`config.mk`:
```
export PLATFORM = ihp-sg13g2
export DESIGN_NAME = chipper_ni
export DESIGN_NICKNAME = d
export VERILOG_FILES = /design/src/rtl/chipper_pkg.sv /design/src/rtl/chipper_ni_fifo.sv /design/src/rtl/chipper_ni.sv
export SDC_FILE = /design/constraint.sdc
export NUM_CORES = 1
export LEC_CHECK = 0
export BUFFER_PORTS_ARGS = -buffer_cell sg13g2_buf_2
export CAP_MARGIN = 20
export CORE_MARGIN = 22
export CORE_UTILIZATION = 35
export CTS_CLUSTER_DIAMETER = 200
export DETAILED_ROUTE_END_ITERATION = 7
export PLACE_DENSITY = 0.54
export SYNTH_ARGS = -nofsm -noshare
export SYNTH_HDL_FRONTEND = slang
export SYNTH_SLANG_ARGS = --single-unit
```
`constraint.sdc`:
```
create_clock -name clk -period 1.41 [get_ports clk]
set_input_delay 0.423 -clock clk [delete_from_list [all_inputs] [get_ports clk]]
set_output_delay 0.423 -clock clk [all_outputs]
set_load 0.05 [all_outputs]
```
`src/rtl/chipper_pkg.sv`:
```
// chipper_pkg: shared flit layout constants and injection FSM state type
// for the CHIPPER router local network interface.
//   Flit (10 bits): [9] valid, [8:5] payload, [4:0] destination node id.
package chipper_pkg;

    localparam int unsigned FLIT_W    = 10;
    localparam int unsigned VALID_BIT = 9;
    localparam int unsigned DST_LSB   = 0;
    localparam int unsigned DST_W     = 5;
    localparam int unsigned PAY_LSB   = 5;
    localparam int unsigned PAY_W     = 4;

    typedef enum logic {
        IDLE = 1'b0,
        HOLD = 1'b1
    } inj_state_t;

endpackage

```
`src/rtl/chipper_ni_fifo.sv`:
```
// chipper_ni_fifo: synchronous FIFO with first-word fall-through head and
// occupancy count. DEPTH must be a power of two (pointers wrap naturally).
// A write while full is accepted only when a read happens on the same edge.
// Ports:
//   i_clk, i_rst      clock, synchronous active-high reset
//   i_wr_en/i_wr_data write request and data
//   i_rd_en           pop request (ignored when empty)
//   o_rd_data         current head entry
//   o_count           registered occupancy, 0..DEPTH
module chipper_ni_fifo #(
    parameter int unsigned WIDTH = 9,
    parameter int unsigned DEPTH = 4
) (
    input  logic                     i_clk,
    input  logic                     i_rst,
    input  logic                     i_wr_en,
    input  logic [WIDTH-1:0]         i_wr_data,
    input  logic                     i_rd_en,
    output logic [WIDTH-1:0]         o_rd_data,
    output logic [$clog2(DEPTH):0]   o_count
);

    localparam int unsigned PTR_W = $clog2(DEPTH);
    localparam int unsigned CNT_W = PTR_W + 1;

    logic [WIDTH-1:0] r_mem [DEPTH];
    logic [PTR_W-1:0] r_wr_ptr;
    logic [PTR_W-1:0] r_rd_ptr;
    logic [CNT_W-1:0] r_count;

    logic w_full;
    logic w_empty;
    logic w_do_rd;
    logic w_do_wr;

    assign w_full    = (r_count == CNT_W'(DEPTH));
    assign w_empty   = (r_count == '0);
    assign w_do_rd   = i_rd_en && !w_empty;
    // At full, the slot freed by a same-edge pop is reused (pop-then-push).
    assign w_do_wr   = i_wr_en && (!w_full || w_do_rd);
    assign o_rd_data = r_mem[r_rd_ptr];
    assign o_count   = r_count;

    always_ff @(posedge i_clk) begin
        if (w_do_wr) begin
            r_mem[r_wr_ptr] <= i_wr_data;
        end
    end

    always_ff @(posedge i_clk) begin
        if (i_rst) begin
            r_wr_ptr <= '0;
            r_rd_ptr <= '0;
            r_count  <= '0;
        end else begin
            if (w_do_wr) begin
                r_wr_ptr <= r_wr_ptr + PTR_W'(1);
            end
            if (w_do_rd) begin
                r_rd_ptr <= r_rd_ptr + PTR_W'(1);
            end
            if (w_do_wr && !w_do_rd) begin
                r_count <= r_count + CNT_W'(1);
            end else if (!w_do_wr && w_do_rd) begin
                r_count <= r_count - CNT_W'(1);
            end
        end
    end

endmodule

```
`src/rtl/chipper_ni.sv`:
```
// chipper_ni: local network interface of one CHIPPER router node.
//   Injection: PE flits are buffered and presented on lin until the router
//   signals inj_ready. Ejection: flits on lout are queued to the PE; the
//   router is never stalled, so flits arriving at a full queue are dropped
//   and counted.
// Ports:
//   clk, rst                       clock, synchronous active-high reset
//   pe_tx_data/valid/ready         PE -> NI flit {payload, dst}
//   lin, inj_ready                 NI -> router local input
//   lout                           router -> NI ejected flit
//   pe_rx_data/valid/ready         NI -> PE flit {payload, dst}
//   misroute                       pulse: ejected flit not addressed here
//   drop_cnt                       saturating count of dropped flits
// Optional: define CHIPPER_NI_STATS_EN to add inj_cnt / ej_cnt counters.
module chipper_ni
    import chipper_pkg::*;
#(
    parameter logic [4:0]  NODE_ID   = 5'd0,
    parameter int unsigned INJ_DEPTH = 4,
    parameter int unsigned EJ_DEPTH  = 4
) (
    input  logic              clk,
    input  logic              rst,
    input  logic [FLIT_W-2:0] pe_tx_data,
    input  logic              pe_tx_valid,
    output logic              pe_tx_ready,
    output logic [FLIT_W-1:0] lin,
    input  logic              inj_ready,
    input  logic [FLIT_W-1:0] lout,
    output logic [FLIT_W-2:0] pe_rx_data,
    output logic              pe_rx_valid,
    input  logic              pe_rx_ready,
    output logic              misroute,
    output logic [7:0]        drop_cnt
`ifdef CHIPPER_NI_STATS_EN
    ,
    output logic [15:0]       inj_cnt,
    output logic [15:0]       ej_cnt
`endif
);

    localparam int unsigned INJ_CW = $clog2(INJ_DEPTH) + 1;
    localparam int unsigned EJ_CW  = $clog2(EJ_DEPTH) + 1;

    // ---------------- injection ----------------
    logic [INJ_CW-1:0] w_inj_count;
    logic [FLIT_W-2:0] w_inj_head;
    logic              w_inj_full;
    logic              w_inj_push;
    logic              w_inj_pop;
    inj_state_t        r_state;
    inj_state_t        w_state_next;

    assign w_inj_full  = (w_inj_count == INJ_CW'(INJ_DEPTH));
    assign pe_tx_ready = !w_inj_full;
    assign w_inj_push  = pe_tx_valid && !w_inj_full;
    assign w_inj_pop   = (r_state == HOLD) && inj_ready;

    chipper_ni_fifo #(
        .WIDTH (FLIT_W - 1),
        .DEPTH (INJ_DEPTH)
    ) u_inj_fifo (
        .i_clk     (clk),
        .i_rst     (rst),
        .i_wr_en   (w_inj_push),
        .i_wr_data (pe_tx_data),
        .i_rd_en   (w_inj_pop),
        .o_rd_data (w_inj_head),
        .o_count   (w_inj_count)
    );

    always_ff @(posedge clk) begin
        if (rst) begin
            r_state <= IDLE;
        end else begin
            r_state <= w_state_next;
        end
    end

    // HOLD tracks "FIFO non-empty after this edge", so a flit written into
    // an empty FIFO is on lin right after its write edge, and lin is built
    // only from registered state (FSM + FIFO storage).
    always_comb begin
        w_state_next = r_state;
        lin          = '0;
        case (r_state)
            IDLE: begin
                if (w_inj_push) begin
                    w_state_next = HOLD;
                end
            end
            HOLD: begin
                lin = {1'b1, w_inj_head};
                if (w_inj_pop && !w_inj_push && (w_inj_count == INJ_CW'(1))) begin
                    w_state_next = IDLE;
                end
            end
            default: w_state_next = IDLE;
        endcase
    end

    // ---------------- ejection ----------------
    logic [EJ_CW-1:0] w_ej_count;
    logic             w_ej_full;
    logic             w_ej_push;
    logic             w_ej_pop;
    logic             w_drop;
    logic             r_misroute;
    logic [7:0]       r_drop_cnt;

    assign w_ej_full   = (w_ej_count == EJ_CW'(EJ_DEPTH));
    assign w_ej_push   = lout[VALID_BIT];
    assign pe_rx_valid = (w_ej_count != '0);
    assign w_ej_pop    = pe_rx_valid && pe_rx_ready;
    assign w_drop      = w_ej_push && w_ej_full && !w_ej_pop;

    chipper_ni_fifo #(
        .WIDTH (FLIT_W - 1),
        .DEPTH (EJ_DEPTH)
    ) u_ej_fifo (
        .i_clk     (clk),
        .i_rst     (rst),
        .i_wr_en   (w_ej_push),
        .i_wr_data (lout[FLIT_W-2:0]),
        .i_rd_en   (w_ej_pop),
        .o_rd_data (pe_rx_data),
        .o_count   (w_ej_count)
    );

    always_ff @(posedge clk) begin
        if (rst) begin
            r_misroute <= 1'b0;
            r_drop_cnt <= '0;
        end else begin
            r_misroute <= w_ej_push && (lout[DST_LSB +: DST_W] != NODE_ID);
            if (w_drop && (r_drop_cnt != '1)) begin
                r_drop_cnt <= r_drop_cnt + 8'd1;
            end
        end
    end

    assign misroute = r_misroute;
    assign drop_cnt = r_drop_cnt;

`ifdef CHIPPER_NI_STATS_EN
    logic [15:0] r_inj_cnt;
    logic [15:0] r_ej_cnt;

    always_ff @(posedge clk) begin
        if (rst) begin
            r_inj_cnt <= '0;
            r_ej_cnt  <= '0;
        end else begin
            if (w_inj_pop) begin
                r_inj_cnt <= r_inj_cnt + 16'd1;
            end
            if (w_ej_push && !w_drop) begin
                r_ej_cnt <= r_ej_cnt + 16'd1;
            end
        end
    end

    assign inj_cnt = r_inj_cnt;
    assign ej_cnt  = r_ej_cnt;
`endif

endmodule
```
==> results of run 1 <==
==> critical path: cells and delay by family, from the launching register on <==
family / cells / cell delay (ns)
muxes: 1 / 0.22
buffers and inverters: 2 / 0.19
and+or+nand+nor: 1 / 0.11
DFF: 1 / 0.20
==> through the flow <==
stage          setup TNS [ns]  power [mW]
5_1_grt                -0.760        8.90
4_1_cts                -0.424        8.64
6_report               -0.115        8.57
3_3_place_gp                0        5.91
3_5_place_dp                0        5.94
2_1_floorplan               0        5.66
==> area by class of cell <==
cell class	count	area, um2
multi-input combinational	230	3450
inverter	6	32.7
tie	100	726
clock buffer	17	749
fill	1410	13400
clock inverter	12	65.3
sequential	100	4900
timing repair buffer	95	1110
==> cell families (layout without fill, tap and decap cells) <==
kind of cell,Yosys count,in the layout
AO/OA/AOI/OAI,24,24
XOR/XNOR,7,7
buffers and inverters,36,130
flip-flops,100,100
multiplexers,94,94
other,1,100
AND/OR/NAND/NOR,105,105
==> flip-flops by register name, indices dropped and copies added (netlist names), named ones only <==
name	flops
u_inj_fifo.r_wr_ptr	2
drop_cnt	8
u_inj_fifo.r_mem	36
u_inj_fifo.o_count	3
misroute	1
u_ej_fifo.o_count	3
u_ej_fifo.r_wr_ptr	2
u_ej_fifo.r_mem	36
r_state	1
u_inj_fifo.r_rd_ptr	2
u_ej_fifo.r_rd_ptr	2
==> layout by cell type, fill, tap and decap left out, types with 5 or more instances in the layout <==
| cell | instances |
|---|---|
| tiehi | 100 |
| dfrbpq_1 | 97 |
| mux2_1 | 75 |
| buf_2 | 39 |
| buf_1 | 28 |
| mux4_1 | 18 |
| inv_1 | 18 |
| buf_16 | 17 |
| nor2_1 | 14 |
| buf_8 | 14 |
| buf_4 | 14 |
| a21oi_1 | 13 |
| nor2b_1 | 12 |
| nor3_1 | 11 |
| and2_1 | 10 |
| nand4_1 | 10 |
| o21ai_1 | 9 |
| nand3_1 | 8 |
| nand2b_1 | 6 |
| nand2_1 | 6 |
| xor2_1 | 5 |
==> worst paths after layout <==
check,start,endpoint
setup / recovery,flip-flop,lin[1]
hold / removal,u_inj_fifo.r_mem[2][1],u_inj_fifo.r_mem[2][1]
setup reg to reg,u_inj_fifo.o_count[0],u_inj_fifo.r_mem[2][7]
hold reg to reg,u_inj_fifo.r_mem[2][1],u_inj_fifo.r_mem[2][1]
==> per-layer routing <==
metal | GRT usage (%) | vias to the layer above | part of all wire (%)
Metal4 | 0 | 0 | 0.26
Metal5 | 0 | - | 0
Metal2 | 12.0 | 1337 | 55
Metal1 | - | 1693 | -
Metal3 | 7.91 | 14 | 45
==> report_power, final <==
group | total, mW | switching (mW) | internal (mW)
combinational | 1.08 | 0.455 | 0.628
sequential | 4.90 | 0.217 | 4.68
clock | 2.59 | 0.866 | 1.72
total | 8.57 | 1.54 | 7.03
==> what timing repair did <==
| item | CTS | global route |
|---|---|---|
| endpoints found under the setup margin | 18 | 18 |
| setup buffers | 0 | 5 |
| resized for setup | 29 | 10 |
==> metrics.txt, run 1 <==
antenna violations before repair 0; final worst-path cycle share 102%; Final Critical Period 1.44 ns; Syn Std Cell Area 8750 um2; # port buffers 53; Die ar. 40800 um2; Compound-Gate Fraction of Synth Area 2.61%; Simple-Gate Fraction of Synth Area 11.9%; WL per Instance 25.7 um; row count 41; tap cell count 0; Overall Global Routing Usage 4.88%; number of synthesized register bits 100; Hold Path Stages 1; Yosys top cell area share 56.0%; dpl hpwl 10600 um; drt pass-1 iters 4; largest net degree at the start of global routing 17; xor and xnor area share after synthesis 1.16%; DRC 0; Mapped Cells 367; Root Driver buf_8; Overflow after GRT 0; measured slew at the worst slew-check pin 0.297 ns; via count of the routed design 3044; Metal2 Routed Length 7900 um; leading area contributor after synthesis dfrbpq_1; Arrival @ worst endpoint 1.01 ns; Crit-path slowest cell mux4_1; layout net count 574; data required time at the worst endpoint 0.99 ns; Diodes inserted 0; Clock Latency Late Sink 0.30 ns; total CTS buffers 17; Max FO, Critical Path 5; failing checks fanout limit, setup timing; Synth top cells by count 100 x dfrbpq_1, 75 x mux2_1, 18 x mux4_1, 14 x buf_1, 14 x nor2_1; RSZ-0062 raised after global routing yes; ys flop type dfrbpq_1; mean post-synth cell area 23.8 um2; largest family of logic cells by synthesized area multiplexers; Total Wirelength 14400 um; critical path, cell by cell buf_8 > mux4_1 > and2_2 > buf_8; Ys Warns 1; Worst setup SP type flip-flop; status complete, but fails checks; Layout area overhead 26.2%; Metal3 wire length 6430 um; Seq/Total Area, Yosys 56.0%; Max Root-Sink Buffers 2; Die Ht 202 um; PwrDens 777 nW/um2; first-pass GRT wire length 22600 um; IO Pins 54; post-synth cell types 36; Max Clock Skew 0.00516 ns; Fmax achieved 0.696 GHz; final setup vio count 9; H-tree Lvls 4; Hold WS 0.315 ns; Worst setup EP type output pin; DR WL Metal4 37 um; crit path kind flip-flop to output pin; max-fanout violation count 1; vias in the first global route 3342; largest stage delay on the critical path 0.22 ns; Hold WC Path Type flip-flop to flip-flop; vias per inst 5.44; fin. max-slew vios 0; static leakage 915 nW; Reg clk slew, reported paths 0.03 ns; r2r worst-path depth 5; post-synthesis mux area share 23.6%; Starting Density 35.7%; TritonCTS clock tree built; DP Worst Slack 0.0944 ns; non-filler cells, final 560; final hold vios 0; initial DRC count 103; cts hold-fix bufs 0; Sink Count 100; Core ar. 24500 um2; placed cell area 9940 um2; final instance area 11000 um2; max cap viols 0; layout cell share with drive strength beyond 1 18.0%; final worst slack -0.0265 ns; ANT nets after route 0; placed cell count 526; reg2reg setup slack 0.26 ns; RD Place Congestion 0.503; Top cell by count, worst path buf_8; count leader, synth dfrbpq_1; Max VDD drop 9260 uV; Die X 202 um; final core occ 45.1%; top cells by area, synth dfrbpq_1 56%, mux2_1 16%, mux4_1 7.8%, a21oi_1 1.3%, and2_1 1.3%; Slew HR 88.1%
Power figures use the tool's default switching activity.
==> run 2, diff against run 1 <==
CORE_UTILIZATION = 50   (was 35)
PLACE_DENSITY = 0.73   (was 0.54)
==> run 2 against run 1 <==
Compared with the run above: the flow still finishes with violations (fanout limit, setup timing); highest routed layer unchanged; sequential share of layout area increased by 1.9 points; non-clock buffer count decreased by 6; via count about the same; critical path type unchanged; maximum frequency decreased by 2.9%; register-to-register slack improved by 0.02 ns; cell count decreased by 1.1%; cell area decreased by 4.0%; die area decreased by 24%; critical path depth unchanged.
==> metrics.txt, run 2 (synthesized netlist as in run 1, its figures left out) <==
RD Place Congestion 0.492 (-2.3%); CP top delay family multiplexers; Worst setup SP type flip-flop; Die ar. 31100 um2 (-24%); failing checks fanout limit, setup timing; Total Wirelength 13100 um (-9.0%); Starting Density 51.6% (+16 points); Max Clock Skew 0.00452 ns (-0.000644 ns); Hold WC Path Type input pin to flip-flop; PwrDens 713 nW/um2 (-8.2%); sw frac 18.1% (+0.17 points); dpl hpwl 9970 um (-5.8%); drt pass-1 iters 4 (unchanged); DR WL Metal4 116 um (+210%); Layout area overhead 21.1%; Metal3 wire length 5710 um (-11%); reg2reg end u_ej_fifo.r_mem[1][5]; commonest non-fill, non-tap cell in the layout tiehi; Psw 1.37 mW (-11%); commonest non-fill, non-tap cells in the layout 100 x tiehi, 97 x dfrbpq_1, 75 x mux2_1, 39 x buf_2, 25 x buf_8; largest stage delay on the critical path 0.23 ns (about the same); layout net count 568 (-1.0%); total CTS buffers 17 (unchanged); Core ar. 17000 um2 (-31%); ANT nets after route 0 (unchanged); vias in the first global route 3354 (+0.36%); Die X 176 um (-13%); static leakage 472 nW (-48%); Buf+Inv Stages, Crit Path 2 (unchanged); layout cell share with drive strength beyond 1 17.7% (-0.35 points); hold worst-path end u_inj_fifo.o_count[2]; antenna violations before repair 0 (unchanged); final setup vio count 18 (+9); IO Pins 54 (unchanged); vias per inst 5.49 (+1.0%); TritonCTS clock tree built; H-tree Lvls 4 (unchanged); row count 34 (-17%); Worst setup EP type output pin; Clock Latency Late Sink 0.34 ns (+0.04 ns); crit path kind flip-flop to output pin; placed cell count 522 (-0.76%); Die Ht 176 um (-13%); Overflow after GRT 0 (unchanged); Arrival @ worst endpoint 1.06 ns (+0.05 ns); status complete, but fails checks; hold_sp rst; via count of the routed design 3042 (-0.066%); fin. max-slew vios 0 (unchanged); r2r worst-path depth 5 (unchanged); sequential share of power 64.9% (+7.8 points); Sink Count 100 (unchanged); Hold Path Stages 2 (+1); Diodes inserted 0 (unchanged); placed cell area 9880 um2 (-0.62%); first-pass GRT wire length 21400 um (-4.9%); DP Worst Slack 0.0847 ns (-0.00970 ns); initial DRC count 99 (-3.9%); WL per Instance 23.6 um (-8.0%); Max Root-Sink Buffers 2 (unchanged); DRC 0 (unchanged); Max FO, Critical Path 7 (+2); data required time at the worst endpoint 0.99 ns (about the same); critical path, cell by cell buf_8 > mux4_1 > and2_1 > buf_4; Final Critical Period 1.48 ns (+0.0433 ns); Crit-path slowest cell mux4_1; final instance area 10600 um2 (-4.0%); max cap viols 0 (unchanged); Slew HR 88.5% (+0.39 points); Max VDD drop 11300 uV (+22%); clock power share 21.0% (-9.2 points); Overall Global Routing Usage 6.02% (+1.1 points); cell-internal power 6.18 mW (-12%); final worst slack -0.0697 ns (-0.0433 ns); Metal2 Routed Length 7250 um (-8.3%); reg2reg setup slack 0.28 ns (+0.02 ns); measured slew at the worst slew-check pin 0.288 ns (-0.00990 ns); tap cell count 0 (unchanged); Reg clk slew, reported paths 0.04 ns (about the same); non-filler cells, final 554 (-1.1%); max-fanout violation count 1 (unchanged); # port buffers 53 (unchanged); Root Driver buf_4; final hold vios 0 (unchanged); final worst-path cycle share 105% (+3.1 points); total power 7.55 mW (-12%); power share of the combinational group 14.1% (+1.5 points); RSZ-0062 raised after global routing yes; worst r2r src u_ej_fifo.o_count[2]; DR top layer Metal4; Fmax achieved 0.676 GHz (-2.9%); largest net degree at the start of global routing 17 (unchanged)
==> run 2: changes by cell type in the layout (fill, tap and decap cells not counted), sizes merged <==
cell  delta
buf      -6
==> run 2: through the flow <==
step / setup TNS, ns / hold slack [ns] / utilization (%)
finish: -0.844 / 0.240 / 62.4
global route: -2.02 / 0.224 / 62.4
CTS: -1.22 / 0.230 / 62.2
detailed placement: 0 / 0.310 / 58.2
global placement: 0 / 0.308 / 58.2
floorplan: 0 / 0.298 / -
==> run 2: final cells by class <==
class                   instances  area (um2)
fillers                       807        6370
clock buffers                  17         392
tie cells                     100         726
inverters                       6        32.7
clock inverters                12        65.3
multi-input cells             230        3440
flip-flops and latches        100        4900
repair buffers                 89        1030
==> run 2: worst max-delay path by stage <==
stage	startpoint	slack, ns	cells after the start	end
6_report	flip-flop	-0.07	4	lin[3]
5_1_grt	flip-flop	-0.15	4	lin[8]
4_1_cts	flip-flop	-0.09	4	lin[5]
3_5_place_dp	pe_tx_valid	0.08	5	u_inj_fifo.r_mem[0][6]
3_3_place_gp	pe_rx_ready	0.11	6	u_ej_fifo.r_mem[1][7]
2_1_floorplan	flip-flop	0.09	2	pe_rx_data[0]
==> run 2: routing by layer <==
metal   vias up  track usage (%)
Metal5        -                0
Metal4        0                0
Metal3       42             9.50
Metal2     1321             15.2
Metal1     1679                -
==> run 2: power by group through the flow <==
stage          Combinational, mW  Clock (mW)  Sequential, mW
6_report                    1.06        1.59            4.90
5_1_grt                     1.15        1.72            4.95
2_1_floorplan              0.807           0            4.85
3_5_place_dp               0.975           0            4.94
4_1_cts                     1.05        1.62            4.90
3_3_place_gp               0.955           0            4.93
==> run 2: repair_timing <==
item / in CTS / in global routing
setup endpoints to repair: 20 / 20
gates resized for setup: 32 / 6
setup buffers: 2 / 1
hold buffers: 0 / 0
cloned: 0 / 0
==> run 3, diff against run 2 <==
PLACE_DENSITY = unset   (was 0.73)
PLACE_DENSITY_LB_ADDON = 0.15   (was unset)
==> run 3 against run 2 <==
Compared with the run above: the run still ends with fanout limit, setup timing unresolved; worst setup slack gained 0.0053 ns; worst hold slack gained 0.047 ns; combinational power is essentially flat; first-iteration DRC count grew 1.0%; via count shrank 0.16%; flip-flop and latch count is the same; clock-buffer cell count is the same; total power grew 0.16%; largest power group unchanged.
==> metrics.txt, run 3 (synthesized netlist as in run 1, its figures left out) <==
final worst-path cycle share 105% (-0.38 points); placed cell count 524 (+0.38%); Arrival @ worst endpoint 1.05 ns (about the same); WL per Instance 24.2 um (+2.6%); Metal2 Routed Length 7350 um (+1.5%); # port buffers 53 (unchanged); vias in the first global route 3336 (-0.54%); Die X 176 um (unchanged); Total Wirelength 13500 um (+2.9%); fin. max-slew vios 0 (unchanged); Metal3 wire length 6020 um (+5.5%); vias per inst 5.46 (-0.52%); data required time at the worst endpoint 0.99 ns (about the same); DR WL Metal4 81 um (-30%); Overall Global Routing Usage 6.12% (+0.11 points); final setup vio count 11 (-7); Sink Count 100 (unchanged); Worst setup SP type flip-flop; Max VDD drop 11400 uV (+0.86%); Worst setup EP type output pin; Slew HR 87.9% (-0.67 points); initial DRC count 100 (+1.0%); Reg clk slew, reported paths 0.04 ns (about the same); final hold vios 0 (unchanged); non-filler cells, final 556 (+0.36%); PwrDens 708 nW/um2 (-0.63%); Die Ht 176 um (unchanged); layout cell share with drive strength beyond 1 18.5% (+0.84 points); Diodes inserted 0 (unchanged); Max FO, Critical Path 6 (-1); row count 34 (unchanged); cts hold-fix bufs 0 (unchanged); DRC 0 (unchanged); commonest non-fill, non-tap cells in the layout 100 x tiehi, 98 x dfrbpq_1, 75 x mux2_1, 40 x buf_2, 30 x buf_8; Starting Density 51.6% (unchanged); ANT nets after route 0 (unchanged); Max Root-Sink Buffers 2 (unchanged); RSZ-0062 raised after global routing yes; drt pass-1 iters 4 (unchanged); total power 7.56 mW (+0.16%); largest net degree at the start of global routing 17 (unchanged); crit path kind flip-flop to output pin; Max Clock Skew 0.00759 ns (+0.00307 ns); Overflow after GRT 0 (unchanged); H-tree Lvls 4 (unchanged); tap cell count 0 (unchanged); max cap viols 0 (unchanged); final worst slack -0.0644 ns (+0.00533 ns); Root Driver buf_4; Hold WC Path Type input pin to flip-flop; static leakage 465 nW (-1.3%); IO Pins 54 (unchanged); Layout area overhead 22.1%; status complete, but fails checks; RD Place Congestion 0.495 (+0.73%); failing checks fanout limit, setup timing; antenna violations before repair 0 (unchanged); Fmax achieved 0.678 GHz (+0.36%); Final Critical Period 1.47 ns (-0.00533 ns); total CTS buffers 17 (unchanged); max-fanout violation count 1 (unchanged); first-pass GRT wire length 21400 um (-0.14%); layout net count 570 (+0.35%); dpl hpwl 10100 um (+1.1%); Die ar. 31100 um2 (unchanged); commonest non-fill, non-tap cell in the layout tiehi; measured slew at the worst slew-check pin 0.304 ns (+0.0167 ns); Clock Latency Late Sink 0.34 ns (about the same); Core ar. 17000 um2 (unchanged); via count of the routed design 3037 (-0.16%); TritonCTS clock tree built
[run 3: through the flow]
stage | hold WS [ns] | setup slack (ns) | util, % | TNS, ns | cell area, um2
after floorplan | 0.298 | 0.0881 | - | 0 | 9460
after global placement | 0.308 | 0.0352 | 58.4 | 0 | 9900
after detailed placement | 0.311 | 0.0145 | 58.4 | 0 | 9900
after CTS | 0.273 | -0.0867 | 62.5 | -0.854 | 10600
after global routing | 0.257 | -0.128 | 62.9 | -1.59 | 10700
final | 0.286 | -0.0644 | 62.9 | -0.517 | 10700
[run 3: metal layers]
layer   GRT usage, %  vias up  share of wire (%)
Metal5             0        -                  0
Metal4             0        0               0.60
Metal3          9.96       17                 45
Metal2          15.1     1334                 55
Metal1             -     1686                  -
[run 3: report_power, final]
| part | total (mW) | switching [mW] | internal [mW] |
|---|---|---|---|
| Clock | 1.58 | 0.694 | 0.882 |
| Combinational | 1.09 | 0.452 | 0.640 |
| Sequential | 4.89 | 0.219 | 4.67 |
| Total | 7.56 | 1.36 | 6.20 |
[run 3: final cells by class]
class,count,area (um2)
multi-input combinational,230,3450
inverter,6,32.7
clock inverter,12,65.3
clock buffer,17,392
sequential,100,4900
timing repair buffer,91,1110
fill,819,6290
tie,100,726
[run 3: worst max-delay path, cell delays in order, from the launching register on]
cell and delay [ns]:
dfrbpq_2 0.21, buf_8 0.10, mux4_1 0.22, and2_2 0.10, buf_8 0.09
[run 3: worst paths after layout]
path                           from                endpoint  slack [ns]  cells after the start
max                       flip-flop                  lin[1]       -0.06                      4
min                         lout[2]                misroute        0.29                      3
max reg2reg    u_ej_fifo.o_count[1]   u_ej_fifo.r_mem[3][8]        0.29                      5
min reg2reg  u_inj_fifo.r_mem[1][3]  u_inj_fifo.r_mem[1][3]        0.32                      1
[run 3: repair_timing]
item,CTS,global route
resized for setup,38,10
setup buffers,1,2
cloned,0,0
endpoints found under the setup margin,19,20
